## src/rtl/powlib_sfifo.sv

```systemverilog
// Single-clock first-word-fall-through FIFO built on an async-read dual-port RAM
// and two wrapping pointer counters. Optional cnt/afull ports: POWLIB_SFIFO_CNT_EN.

package powlib_pkg;

  function automatic int unsigned powlib_clogb2(input int unsigned n);
    int unsigned r;
    r = 0;
    for (int unsigned i = 0; i < 32; i++) begin
      if ((64'd1 << i) < 64'(n)) r = i + 1;
    end
    return (r == 0) ? 1 : r;
  endfunction

endpackage

// Dual-port RAM: one synchronous write port, one asynchronous read port.
module powlib_dpram #(
  parameter int W    = 16,
  parameter int D    = 8,
  parameter int WIDX = 3,
  parameter     ID   = "DPRAM"
) (
  input  logic            clk,
  input  logic            wr,
  input  logic [WIDX-1:0] wraddr,
  input  logic [W-1:0]    wrdata,
  input  logic [WIDX-1:0] rdaddr,
  output logic [W-1:0]    rddata
);

  logic [W-1:0] mem [D];

  always_ff @(posedge clk) begin
    if (wr) mem[wraddr] <= wrdata;
  end

  assign rddata = mem[rdaddr];

  if (D < 2) begin : g_bad_depth
    $error("%s: depth D must be at least 2", ID);
  end

endmodule

// Pointer counter that advances on adv and wraps from D-1 back to 0.
module powlib_cntr #(
  parameter int W = 3,
  parameter int D = 8
) (
  input  logic         clk,
  input  logic         rst,
  input  logic         adv,
  output logic [W-1:0] value
);

  localparam logic [W-1:0] LAST = W'(D - 1);

  always_ff @(posedge clk) begin
    if (rst)      value <= '0;
    else if (adv) value <= (value == LAST) ? '0 : value + 1'b1;
  end

endmodule

module powlib_sfifo
  import powlib_pkg::*;
#(
  parameter int W    = 16,
  parameter int D    = 8,
  parameter int WIDX = powlib_clogb2(D),
  parameter int AFT  = D - 2,
  parameter int EDBG = 0,
  parameter     ID   = "SFIFO"
) (
  input  logic          clk,
  input  logic          rst,
  input  logic [W-1:0]  wrdata,
  input  logic          wrvld,
  output logic          wrrdy,
  output logic [W-1:0]  rddata,
  output logic          rdvld,
  input  logic          rdrdy
`ifdef POWLIB_SFIFO_CNT_EN
  ,
  output logic [WIDX:0] cnt,
  output logic          afull
`endif
);

  localparam logic [WIDX:0] DEPTH = (WIDX + 1)'(D);

  logic [WIDX-1:0] wrptr;
  logic [WIDX-1:0] rdptr;
  logic [WIDX:0]   occ;
  logic [WIDX:0]   occ_nxt;
  logic            wr_acc;
  logic            rd_acc;

  // Reset drops both handshakes; wrrdy already carries !rst.
  assign wrrdy  = (occ != DEPTH) && !rst;
  assign rdvld  = (occ != '0);
  assign wr_acc = wrvld && wrrdy;
  assign rd_acc = rdvld && rdrdy && !rst;

  powlib_dpram #(
    .W    (W),
    .D    (D),
    .WIDX (WIDX),
    .ID   (ID)
  ) u_mem (
    .clk    (clk),
    .wr     (wr_acc),
    .wraddr (wrptr),
    .wrdata (wrdata),
    .rdaddr (rdptr),
    .rddata (rddata)
  );

  powlib_cntr #(
    .W (WIDX),
    .D (D)
  ) u_wrptr (
    .clk   (clk),
    .rst   (rst),
    .adv   (wr_acc),
    .value (wrptr)
  );

  powlib_cntr #(
    .W (WIDX),
    .D (D)
  ) u_rdptr (
    .clk   (clk),
    .rst   (rst),
    .adv   (rd_acc),
    .value (rdptr)
  );

  always_comb begin
    occ_nxt = occ;
    if (wr_acc && !rd_acc)      occ_nxt = occ + 1'b1;
    else if (rd_acc && !wr_acc) occ_nxt = occ - 1'b1;
  end

  always_ff @(posedge clk) begin
    if (rst) occ <= '0;
    else     occ <= occ_nxt;
  end

`ifdef POWLIB_SFIFO_CNT_EN
  localparam logic [WIDX:0] AFT_W = (WIDX + 1)'(AFT);

  assign cnt = occ;

  // Registered from the next occupancy so afull lines up with cnt.
  always_ff @(posedge clk) begin
    if (rst) afull <= 1'b0;
    else     afull <= (occ_nxt >= AFT_W);
  end
`endif

  if (AFT < 0 || AFT > D || EDBG < 0) begin : g_bad_param
    $error("%s: AFT must lie in 0..D and EDBG must be non-negative", ID);
  end

endmodule

```

## config.mk

```make
export PLATFORM = ihp-sg13g2
export DESIGN_NAME = powlib_sfifo
export DESIGN_NICKNAME = d
export VERILOG_FILES = /design/src/rtl/powlib_sfifo.sv
export SDC_FILE = /design/constraint.sdc
export NUM_CORES = 1
export LEC_CHECK = 0
export CORE_UTILIZATION = 56
export DETAILED_ROUTE_END_ITERATION = 12
export DONT_BUFFER_PORTS = 1
export MAX_ROUTING_LAYER = Metal4
export PLACE_DENSITY_LB_ADDON = 0.05
export SLEW_MARGIN = 20
export SYNTH_ARGS = -nofsm -noshare
export SYNTH_HDL_FRONTEND = slang
export SYNTH_SLANG_ARGS = --single-unit
```

## constraint.sdc

```tcl
create_clock -name clk -period 1.1 [get_ports clk]
set_input_delay 0.11 -clock clk [delete_from_list [all_inputs] [get_ports clk]]
set_output_delay 0.11 -clock clk [all_outputs]
set_load 0.005 [all_outputs]
```

==> flow_summary.yaml, run 1 <==
outcome:
  run_status: "complete, but fails checks"
  violated_checks: "max-fanout violations, negative setup slack"
setup_path:
  nature_of_the_critical_path_endpoint: "output pin"
  crit_path_start_kind: "flop"
  crit_fanout: 6
  worst_path_dominant_cell_family: "multiplexers"
  setup.worst_path.class: "reg -> out"
  worst_path_max_delay_cell: "mux4_1"
  required_arrival_time_at_the_worst_endpoint_ns: 0.99
  critical_path.cell_chain: "buf_16, buf_2, mux4_1, mux2_1"
  max_stage_delay_ns: 0.23
  worstPathBufferInverterCount: 2
  timing.critical_path.arrival_ns: 1.14
clock_tree:
  tritoncts_clock_tree: "done"
  htree_num_levels: 5
  cts_made_buffers: 49
  clock_sinks: 141
  clock_tree.buffer_depth: 3
  clock_tree.root_cell: "buf_8"
  clk_transition_reported_paths_ns: 0.03
  clk-insertion-delay-late_ns: 0.36
routing:
  drt_first_iter_violations: 219
  metal4_length_microns: 272
  num_vias: 3994
  ant_nets: 0
  wl_per_cell_microns: 28.78
  detail_route.drc_violations: 0
  routed_wirelength_microns: 19740
  first_pass_drt_iterations: 4
  route.layer.metal2.wl_microns: 11100
  route.metal3.wl_microns: 8370
  vias_per_cell: 5.822
yosys:
  yosys_warnings: 1
  synthesis.area_per_instance_sq_um: 27.65
  netlist_area_sq_um: 12110
  seq_total_area_yosys_pct: 57.03
  yosysUniqueCellTypes: 30
  synthesis.instances: 438
  postSynthRegisterBits: 141
sta:
  timing.final.ws_setup_ns: -0.1543
  min_period_over_period_pct: 114.0
  tightestPinTransition_ns: 0.1878
  report.final.slew_viol_count: 0
  worst_clock_skew_ns: 0.003312
  maxClockFrequency_mhz: 797.2
  setup-violations-final: 96
  slew_headroom_pct: 92.51
  rsz0062_at_grt: "true"
  hold_ws_ns: 0.04342
  hold_viol: 0
  drv_fanout: 1
  period_needed_ns: 1.254
floorplan:
  chipWidth_microns: 182.1
  floorplan.core_area_sq_um: 21030
  floorplan.io_pins: 38
  die_area_sq_um: 33150
  n_tap_cell: 0
  start_util_pct: 57.59
  die_h_microns: 182.1
  fp-row-count: 38
place:
  hpwlAfterDp_microns: 13280
  gpl.final_weighted_congestion: 0.5719
  io_port_bufs: 0
  placedInstanceArea_sq_um: 13120
  place.detailed.instances: 581
cells_and_area:
  antennaDiodeCount: 0
  stdcell_area_sq_um: 15810
  final_cell_count_no_fill: 686
  share_of_cells_above_drive_strength_1_pct: 17.78
  synthToLayoutAreaGrowth_pct: 30.58
  num-nets-final: 695
job:
  maxCapViolCount: 0
power_and_ir_drop:
  ir_drop_mv: 10.12
  power.density_nw_per_um2: 969.2
  finalPower_w: 0.01533
  power.leakage_nw: 484.2
global_routing:
  grt_pass1_wl_microns: 30840
  grt_remaining_overflow: 0
  maximum_number_of_pins_on_one_net_before_global_route_repair: 17
  via_count_of_the_first_global_routing_pass: 4407
  global_route.usage.total_pct: 11.38
  grt_antenna_before_repair: 0
min_path:
  hold_wc_path_type: "in -> reg"
-- area by class of cell --
type / count / area, sq um
clock buffers: 49 / 1504
flip-flops and latches: 141 / 6915
clock inverters: 13 / 70.76
tie cells: 141 / 1023
inverters: 4 / 21.77
repair buffers: 100 / 1756
multi-input cells: 238 / 4523
fillers: 746 / 5215
-- kinds of logic after synthesis --
family                 share of synthesized area (%)
AO/OA/AOI/OAI                                 0.9135
XOR/XNOR                                      0.7191
buffers and inverters                          5.573
flip-flops                                     57.03
multiplexers                                   31.94
other                                        0.05993
AND/OR/NAND/NOR                                3.760
-- what timing repair did --
action / in CTS / in global routing
gates resized for setup: 39 / 36
hold buffers: 19 / 0
pin swaps: 7 / 10
setup buffers: 15 / 11
endpoints found under the setup margin: 110 / 138
endpoints found under the hold margin: 141 / 0
-- Yosys cell counts --
cell type / count / area, sq um
nand2b_2: 1 / 14.52
inv_1: 4 / 21.77
nand2_1: 4 / 29.03
nand3_1: 3 / 27.22
or4_1: 2 / 29.03
nand4_1: 8 / 87.09
a21o_1: 1 / 12.70
xnor2_1: 2 / 29.03
xor2_1: 4 / 58.06
buf_8: 13 / 306.6
mux2_1: 146 / 2649
o21ai_1: 3 / 27.22
nand3b_1: 1 / 12.70
buf_2: 3 / 27.22
tiehi: 1 / 7.258
dfrbpq_1: 141 / 6907
and4_1: 1 / 14.52
nor4_2: 3 / 65.32
buf_4: 6 / 87.09
nor2_1: 11 / 79.83
mux4_1: 32 / 1219
nor3_2: 2 / 32.66
a22oi_1: 1 / 10.85
nor3_1: 1 / 9.072
a21oi_1: 5 / 45.36
nand2b_1: 2 / 18.14
a21oi_2: 1 / 14.52
or2_1: 2 / 18.14
nor2b_1: 2 / 18.14
buf_1: 32 / 232.2
-- path summary, 6_finish.rpt --
path                                       from              end  slack, ns  depth (start not counted)
worst max-delay path                       flop        rddata[3]      -0.15                          4
worst min-delay path                      rdrdy           occ[3]       0.04                          4
worst max register to register           occ[0]  u_mem.mem[2][8]      -0.09                          7
worst min register to register  u_mem.mem[2][2]  u_mem.mem[2][2]       0.31                          1
-- layer usage --
metal   up-vias  part of all wire, %  global-route usage [%]
Metal4        0                  1.4                  0.1625
Metal2     1863                   56                   20.73
Metal3       42                   42                   12.81
Metal5        -                    0                       -
Metal1     2089                    -                       -
-- cells in the final DEF, fill, tap and decap left out, types with 2 or more instances in the layout --
cell type      count
a21oi_1            5
xnor2_1            2
or4_1              2
dfrbpq_2           4
nor3_2             2
buf_1             20
dlygate4sd3_1     19
or2_1              2
o21ai_1            3
buf_8             59
nand2b_1           2
nor4_2             3
nand4_1            8
nor2_1            11
inv_1             17
nand3_1            3
buf_2             18
nor2b_1            2
tiehi            141
nand2_1            4
mux2_1           146
mux4_1            32
xor2_1             4
buf_16            25
dfrbpq_1         137
buf_4              8
-- power breakdown --
group,switching [W],internal (W)
Combinational,0.000476,0.000769
Clock,0.00186,0.00434
Sequential,0.000207,0.00768
Total,0.00254,0.0128
-- registers in the layout, summed over array words and instances, names as in the netlist, named ones only --
name and cells:
u_mem.mem 128, occ 4, u_wrptr.value 3, u_rdptr.value 3
-- per-stage QoR --
stage | setup WS (ns) | utilization, % | TNS, ns
2_1_floorplan | 0.001295 | - | 0
3_3_place_gp | -0.09574 | 62.39 | -3.959
3_5_place_dp | -0.1116 | 62.39 | -5.726
4_1_cts | -0.1791 | 73.41 | -4.176
5_1_grt | -0.2251 | 75.20 | -11.83
6_report | -0.1543 | 75.20 | -4.729
-- tightest hold or removal path, stage by stage --
cell      delay, ns
nand3b_1       0.09
nor2_1         0.06
nand2b_1       0.05
o21ai_1        0.06
Power figures use the tool's default switching activity.
==> run 2, diff against run 1 <==
--- a/config.mk
+++ b/config.mk
@@ -10,6 +10,7 @@
 export DONT_BUFFER_PORTS = 1
 export MAX_ROUTING_LAYER = Metal4
 export PLACE_DENSITY_LB_ADDON = 0.05
+export REMOVE_ABC_BUFFERS = 1
 export SLEW_MARGIN = 20
 export SYNTH_ARGS = -nofsm -noshare
 export SYNTH_HDL_FRONTEND = slang
==> constraint.sdc (replaced) <==
create_clock -name clk -period 1.1 [get_ports clk]
set_input_delay 0.11 -clock clk [delete_from_list [all_inputs] [get_ports clk]]
set_output_delay 0.11 -clock clk [all_outputs]
set_load 0.05 [all_outputs]
==> run 2 against run 1 <==
Compared with the run above: the run still ends with max-fanout violations, negative setup slack unresolved; wire length down 0.96%; hold slack got worse by 0.017 ns; flip-flop and latch count stayed put; maximum frequency fell by 7.2%; highest routed layer unchanged; critical path depth increased by 1; via count is 0.43% higher.
==> flow_summary.yaml, run 2 (synthesis gave the netlist of run 1 again) <==
setup_path:
  crit_fanout: 5
  crit_path_start_kind: "flop"
  worst_path_dominant_cell_family: "multiplexers"
  setup.worst_path.class: "reg -> out"
  critical_path.cell_chain: "buf_8, buf_8, mux4_1, mux2_1, buf_8"
  timing.rr.start: "occ[3]"
  worst_path_max_delay_cell: "mux4_1"
  rrSetupSlack_ns: -0.04
  critical_path.most_common_cell: "buf_8"
  reg2reg_depth: 6
  required_arrival_time_at_the_worst_endpoint_ns: 0.99
  worstSetupPathDepth: 5
  nature_of_the_critical_path_endpoint: "output pin"
  max_stage_delay_ns: 0.24
  timing.critical_path.arrival_ns: 1.24
  worstPathBufferInverterCount: 3
  capture_instance_of_the_worst_register_to_register_path: "u_mem.mem[4][9]"
power_and_ir_drop:
  power.density_nw_per_um2: 1001
  ir_drop_mv: 17.06
  power.leakage_nw: 477.4
global_routing:
  global_route.usage.total_pct: 11.35
  grt_pass1_wl_microns: 30770
  maximum_number_of_pins_on_one_net_before_global_route_repair: 17
  via_count_of_the_first_global_routing_pass: 4468
  grt_antenna_before_repair: 0
  grt_remaining_overflow: 0
floorplan:
  floorplan.io_pins: 38
  n_tap_cell: 0
  chipWidth_microns: 182.1
  die_h_microns: 182.1
  floorplan.core_area_sq_um: 21030
  die_area_sq_um: 33150
  start_util_pct: 57.59
  fp-row-count: 38
cells_and_area:
  num-nets-final: 704
  synthToLayoutAreaGrowth_pct: 32.69
  most-common-layout-cells: "144 x mux2_1, 141 x tiehi, 135 x dfrbpq_1"
  top_register: "u_mem.mem"
  reg_top3: "u_mem.mem (128), occ (4)"
  antennaDiodeCount: 0
  share_of_cells_above_drive_strength_1_pct: 19.71
  largest_reg_flops: 128
  final_core_util_pct: 76.42
  final_common_cell: "mux2_1"
min_path:
  hp-start: "rdrdy"
  worstHoldPathCells: 4
  holdPathEnd: "occ[3]"
  hold_wc_path_type: "in -> reg"
sta:
  period_needed_ns: 1.351
  maxClockFrequency_mhz: 740.2
  setup-violations-final: 51
  min_period_over_period_pct: 122.8
  report.final.slew_viol_count: 0
  timing.final.ws_setup_ns: -0.2509
  hold_viol: 0
  drv_fanout: 1
  slew_headroom_pct: 91.01
  rsz0062_at_grt: "true"
  hold_ws_ns: 0.02618
  tightestPinTransition_ns: 0.2255
  worst_clock_skew_ns: 0.003048
place:
  dpl_worst_slack_ns: -0.07147
  io_port_bufs: 0
  hpwlAfterDp_microns: 13260
  gpl.final_weighted_congestion: 0.5751
clock_tree:
  clock_sinks: 141
  clock_tree.root_cell: "buf_8"
  cts_made_buffers: 49
  clk-insertion-delay-late_ns: 0.37
  clk_transition_reported_paths_ns: 0.02
  tritoncts_clock_tree: "done"
  htree_num_levels: 5
  clock_tree.buffer_depth: 3
outcome:
  violated_checks: "max-fanout violations, negative setup slack"
  run_status: "complete, but fails checks"
routing:
  wl_per_cell_microns: 28.13
  ant_nets: 0
  vias_per_cell: 5.771
  routed_wirelength_microns: 19550
  num_vias: 4011
  drt_first_iter_violations: 198
  first_pass_drt_iterations: 4
  detail_route.drc_violations: 0
job:
  maxCapViolCount: 0
run 2: worst min-delay path, cell delays in order:
cell,delay [ns]
nand3b_1,0.09
nor2_1,0.06
nand2b_1,0.05
o21ai_1,0.05
run 2: worst max path at each step:
stage / start / endpoint / slack, ns
3_3_place_gp: rst / u_mem.mem[6][4] / -0.06
6_report: flop / rddata[11] / -0.25
3_5_place_dp: rst / u_mem.mem[6][4] / -0.07
2_1_floorplan: flop / rddata[0] / -0.72
5_1_grt: flop / rddata[11] / -0.32
4_1_cts: flop / rddata[11] / -0.27
run 2: power by group:
group	switching (W)	total (W)	internal (W)
combinational	0.000854	0.00200	0.00115
clock	0.00185	0.00619	0.00434
sequential	0.000210	0.00789	0.00768
run 2: final cells by class:
cell class | count | area, sq um
multi-input combinational | 238 | 4540
tie | 141 | 1023
timing repair buffer | 109 | 1990
fill | 727 | 4959
clock buffer | 49 | 1504
inverter | 4 | 23.59
sequential | 141 | 6918
clock inverter | 13 | 70.76
run 2: per-layer routing:
metal	routed length, microns	global-route usage (%)
Metal4	411	0.2979
Metal5	0	-
Metal2	10660	20.86
Metal3	8478	12.55
run 2: metrics by stage:
step	TNS, ns	cell area (sq um)	total power (W)	std cells
floorplan	-67.59	12470	0.009047	524
global placement	-1.848	13520	0.009704	589
detailed placement	-2.516	13520	0.009735	589
CTS	-4.210	15680	0.01608	685
global route	-9.573	16070	0.01655	695
finish	-4.355	16070	0.01608	695
run 2: repair_timing:
item / CTS / global route
pin swaps: 10 / 11
hold endpoints to repair: 141 / 0
setup endpoints to repair: 102 / 131
setup buffers: 15 / 10
hold buffers: 19 / 0
resized for setup: 28 / 43
==> run 3, diff against run 2 <==
--- a/config.mk
+++ b/config.mk
@@ -5,12 +5,15 @@
 export SDC_FILE = /design/constraint.sdc
 export NUM_CORES = 1
 export LEC_CHECK = 0
-export CORE_UTILIZATION = 56
+export CELL_PAD_IN_SITES_DETAIL_PLACEMENT = 0
+export CELL_PAD_IN_SITES_GLOBAL_PLACEMENT = 1
+export CORE_UTILIZATION = 49
 export DETAILED_ROUTE_END_ITERATION = 12
 export DONT_BUFFER_PORTS = 1
 export MAX_ROUTING_LAYER = Metal4
 export PLACE_DENSITY_LB_ADDON = 0.05
 export REMOVE_ABC_BUFFERS = 1
+export SETUP_SLACK_MARGIN = 0.05
 export SLEW_MARGIN = 20
 export SYNTH_ARGS = -nofsm -noshare
 export SYNTH_HDL_FRONTEND = slang
==> run 3 against run 2 <==
Compared with the run above: the run still ends with max-fanout violations, negative setup slack unresolved; critical path depth unchanged; critical endpoint is now rddata[1]; largest cell class unchanged; final cell count decreased by 1.2%; register-to-register slack improved by 0.02 ns; highest routed layer unchanged.
==> flow_summary.yaml, run 3 (synthesis gave the netlist of run 1 again) <==
sta:
  setup-violations-final: 26
  maxClockFrequency_mhz: 734.2
  rsz0062_at_grt: "true"
  timing.final.ws_setup_ns: -0.2620
  drv_fanout: 1
  hold_viol: 0
  report.final.slew_viol_count: 0
  min_period_over_period_pct: 123.8
  slew_headroom_pct: 90.79
  worst_clock_skew_ns: 0.004798
  period_needed_ns: 1.362
  tightestPinTransition_ns: 0.2309
global_routing:
  global_route.usage.total_pct: 10.31
  grt_remaining_overflow: 0
  maximum_number_of_pins_on_one_net_before_global_route_repair: 17
  grt_pass1_wl_microns: 30890
  via_count_of_the_first_global_routing_pass: 4400
  grt_antenna_before_repair: 0
cells_and_area:
  share_of_cells_above_drive_strength_1_pct: 19.21
  area_occupied_by_multi_input_gates_sq_um: 4547
  stdcell_area_sq_um: 15930
  num-nets-final: 696
  synthToLayoutAreaGrowth_pct: 31.54
  largest_reg_flops: 128
  layout.filler_cells: 1087
  antennaDiodeCount: 0
  top_register: "u_mem.mem"
  final_common_cell: "mux2_1"
  seqCellArea_sq_um: 6920
  most-common-layout-cells: "146 x mux2_1, 141 x tiehi, 134 x dfrbpq_1"
  reg_top3: "u_mem.mem (128), occ (4)"
setup_path:
  timing.critical_path.arrival_ns: 1.25
  setup.worst_path.class: "reg -> out"
  critical_path.cell_chain: "buf_16, buf_1, mux4_1, mux2_1, buf_8"
  nature_of_the_critical_path_endpoint: "output pin"
  rrSetupSlack_ns: -0.02
  worst_path_max_delay_cell: "mux4_1"
  timing.rr.start: "occ[3]"
  reg2reg_depth: 5
  crit_path_start_kind: "flop"
  crit_fanout: 7
  capture_instance_of_the_worst_register_to_register_path: "u_mem.mem[2][2]"
  required_arrival_time_at_the_worst_endpoint_ns: 0.99
  max_stage_delay_ns: 0.25
power_and_ir_drop:
  ir_drop_mv: 36.21
  power.leakage_nw: 662.4
  power.density_nw_per_um2: 1008
  finalPower_w: 0.01605
clock_tree:
  clk_transition_reported_paths_ns: 0.02
  clock_tree.root_cell: "buf_8"
  clock_tree.buffer_depth: 3
  htree_num_levels: 5
  tritoncts_clock_tree: "done"
  clk-insertion-delay-late_ns: 0.37
  cts_made_buffers: 49
  clock_sinks: 141
place:
  hpwlAfterDp_microns: 13590
  io_port_bufs: 0
  gpl.final_weighted_congestion: 0.5667
  placedInstanceArea_sq_um: 13450
routing:
  detail_route.drc_violations: 0
  drt_first_iter_violations: 151
  ant_nets: 0
  wl_per_cell_microns: 28.80
  vias_per_cell: 5.680
  routed_wirelength_microns: 19790
  first_pass_drt_iterations: 4
  num_vias: 3902
floorplan:
  fp-row-count: 41
  die_area_sq_um: 36950
  floorplan.core_area_sq_um: 24250
  n_tap_cell: 0
  chipWidth_microns: 192.2
  die_h_microns: 192.2
  start_util_pct: 49.94
  floorplan.io_pins: 38
outcome:
  run_status: "complete, but fails checks"
  violated_checks: "max-fanout violations, negative setup slack"
job:
  maxCapViolCount: 0
min_path:
  holdPathEnd: "occ[3]"
  worstHoldPathCells: 4
  hp-start: "wrvld"
  hold_wc_path_type: "in -> reg"
==> run 3: changes by cell type in the layout (fill, tap and decap cells not counted), sizes merged <==
cell,change
buf,-8
==> run 3: where the power goes <==
| part | total, W | internal [W] | switching [W] |
|---|---|---|---|
| clock | 0.00620 | 0.00434 | 0.00186 |
| combinational | 0.00196 | 0.00111 | 0.000844 |
| sequential | 0.00789 | 0.00768 | 0.000211 |
| total | 0.0161 | 0.0131 | 0.00291 |
==> run 3: how the worst max path moves through the flow <==
stage | start | endpoint | slack [ns] | cells after the start
after floorplan | flop | rddata[0] | -0.72 | 2
after global placement | occ[0] | u_mem.mem[1][15] | -0.002 | 5
after detailed placement | rst | u_mem.mem[0][1] | -0.03 | 5
after CTS | flop | rddata[4] | -0.27 | 5
after global routing | flop | rddata[6] | -0.32 | 5
final | flop | rddata[1] | -0.26 | 5
==> run 3: area by class of cell <==
type	instances	area share, %
Sequential cell	141	43.44
Multi-Input combinational cell	238	28.54
Timing Repair Buffer	101	11.57
Clock buffer	49	9.442
Tie cell	141	6.424
Clock inverter	13	0.4442
Inverter	4	0.1367
==> run 3: critical path: cells and delay by family (launching register included) <==
kind     cells  cell delay, ns
flops        1            0.20
mux          2            0.39
buf+inv      3            0.29
==> run 3: timing repair <==
action,4_1_cts,5_1_grt
pin swaps,7,12
hold buffers,19,0
gates resized for setup,39,27
endpoints found under the setup margin,97,154
setup buffers,6,10
hold endpoints to repair,141,0
==> run 3: stage by stage <==
| stage | TNS (ns) | utilization, % | setup WS [ns] | hold slack (ns) | instances |
|---|---|---|---|---|---|
| after floorplan | -67.59 | - | -0.7238 | 0.1627 | 524 |
| after CTS | -4.190 | 64.66 | -0.2737 | 0.003198 | 675 |
| after global routing | -7.998 | 65.69 | -0.3246 | 0.01358 | 687 |
| after global placement | -0.002799 | 55.47 | -0.002063 | 0.1712 | 588 |
| final | -3.817 | 65.69 | -0.2620 | 0.02858 | 687 |
| after detailed placement | -0.6350 | 55.47 | -0.02661 | 0.1764 | 588 |
==> run 3: per-layer routing <==
layer | up-vias | wire (microns) | global-route usage, %
Metal5 | - | 0 | -
Metal1 | 2086 | - | -
Metal3 | 37 | 8937 | 12.35
Metal2 | 1779 | 10690 | 18.01
Metal4 | 0 | 163 | 0
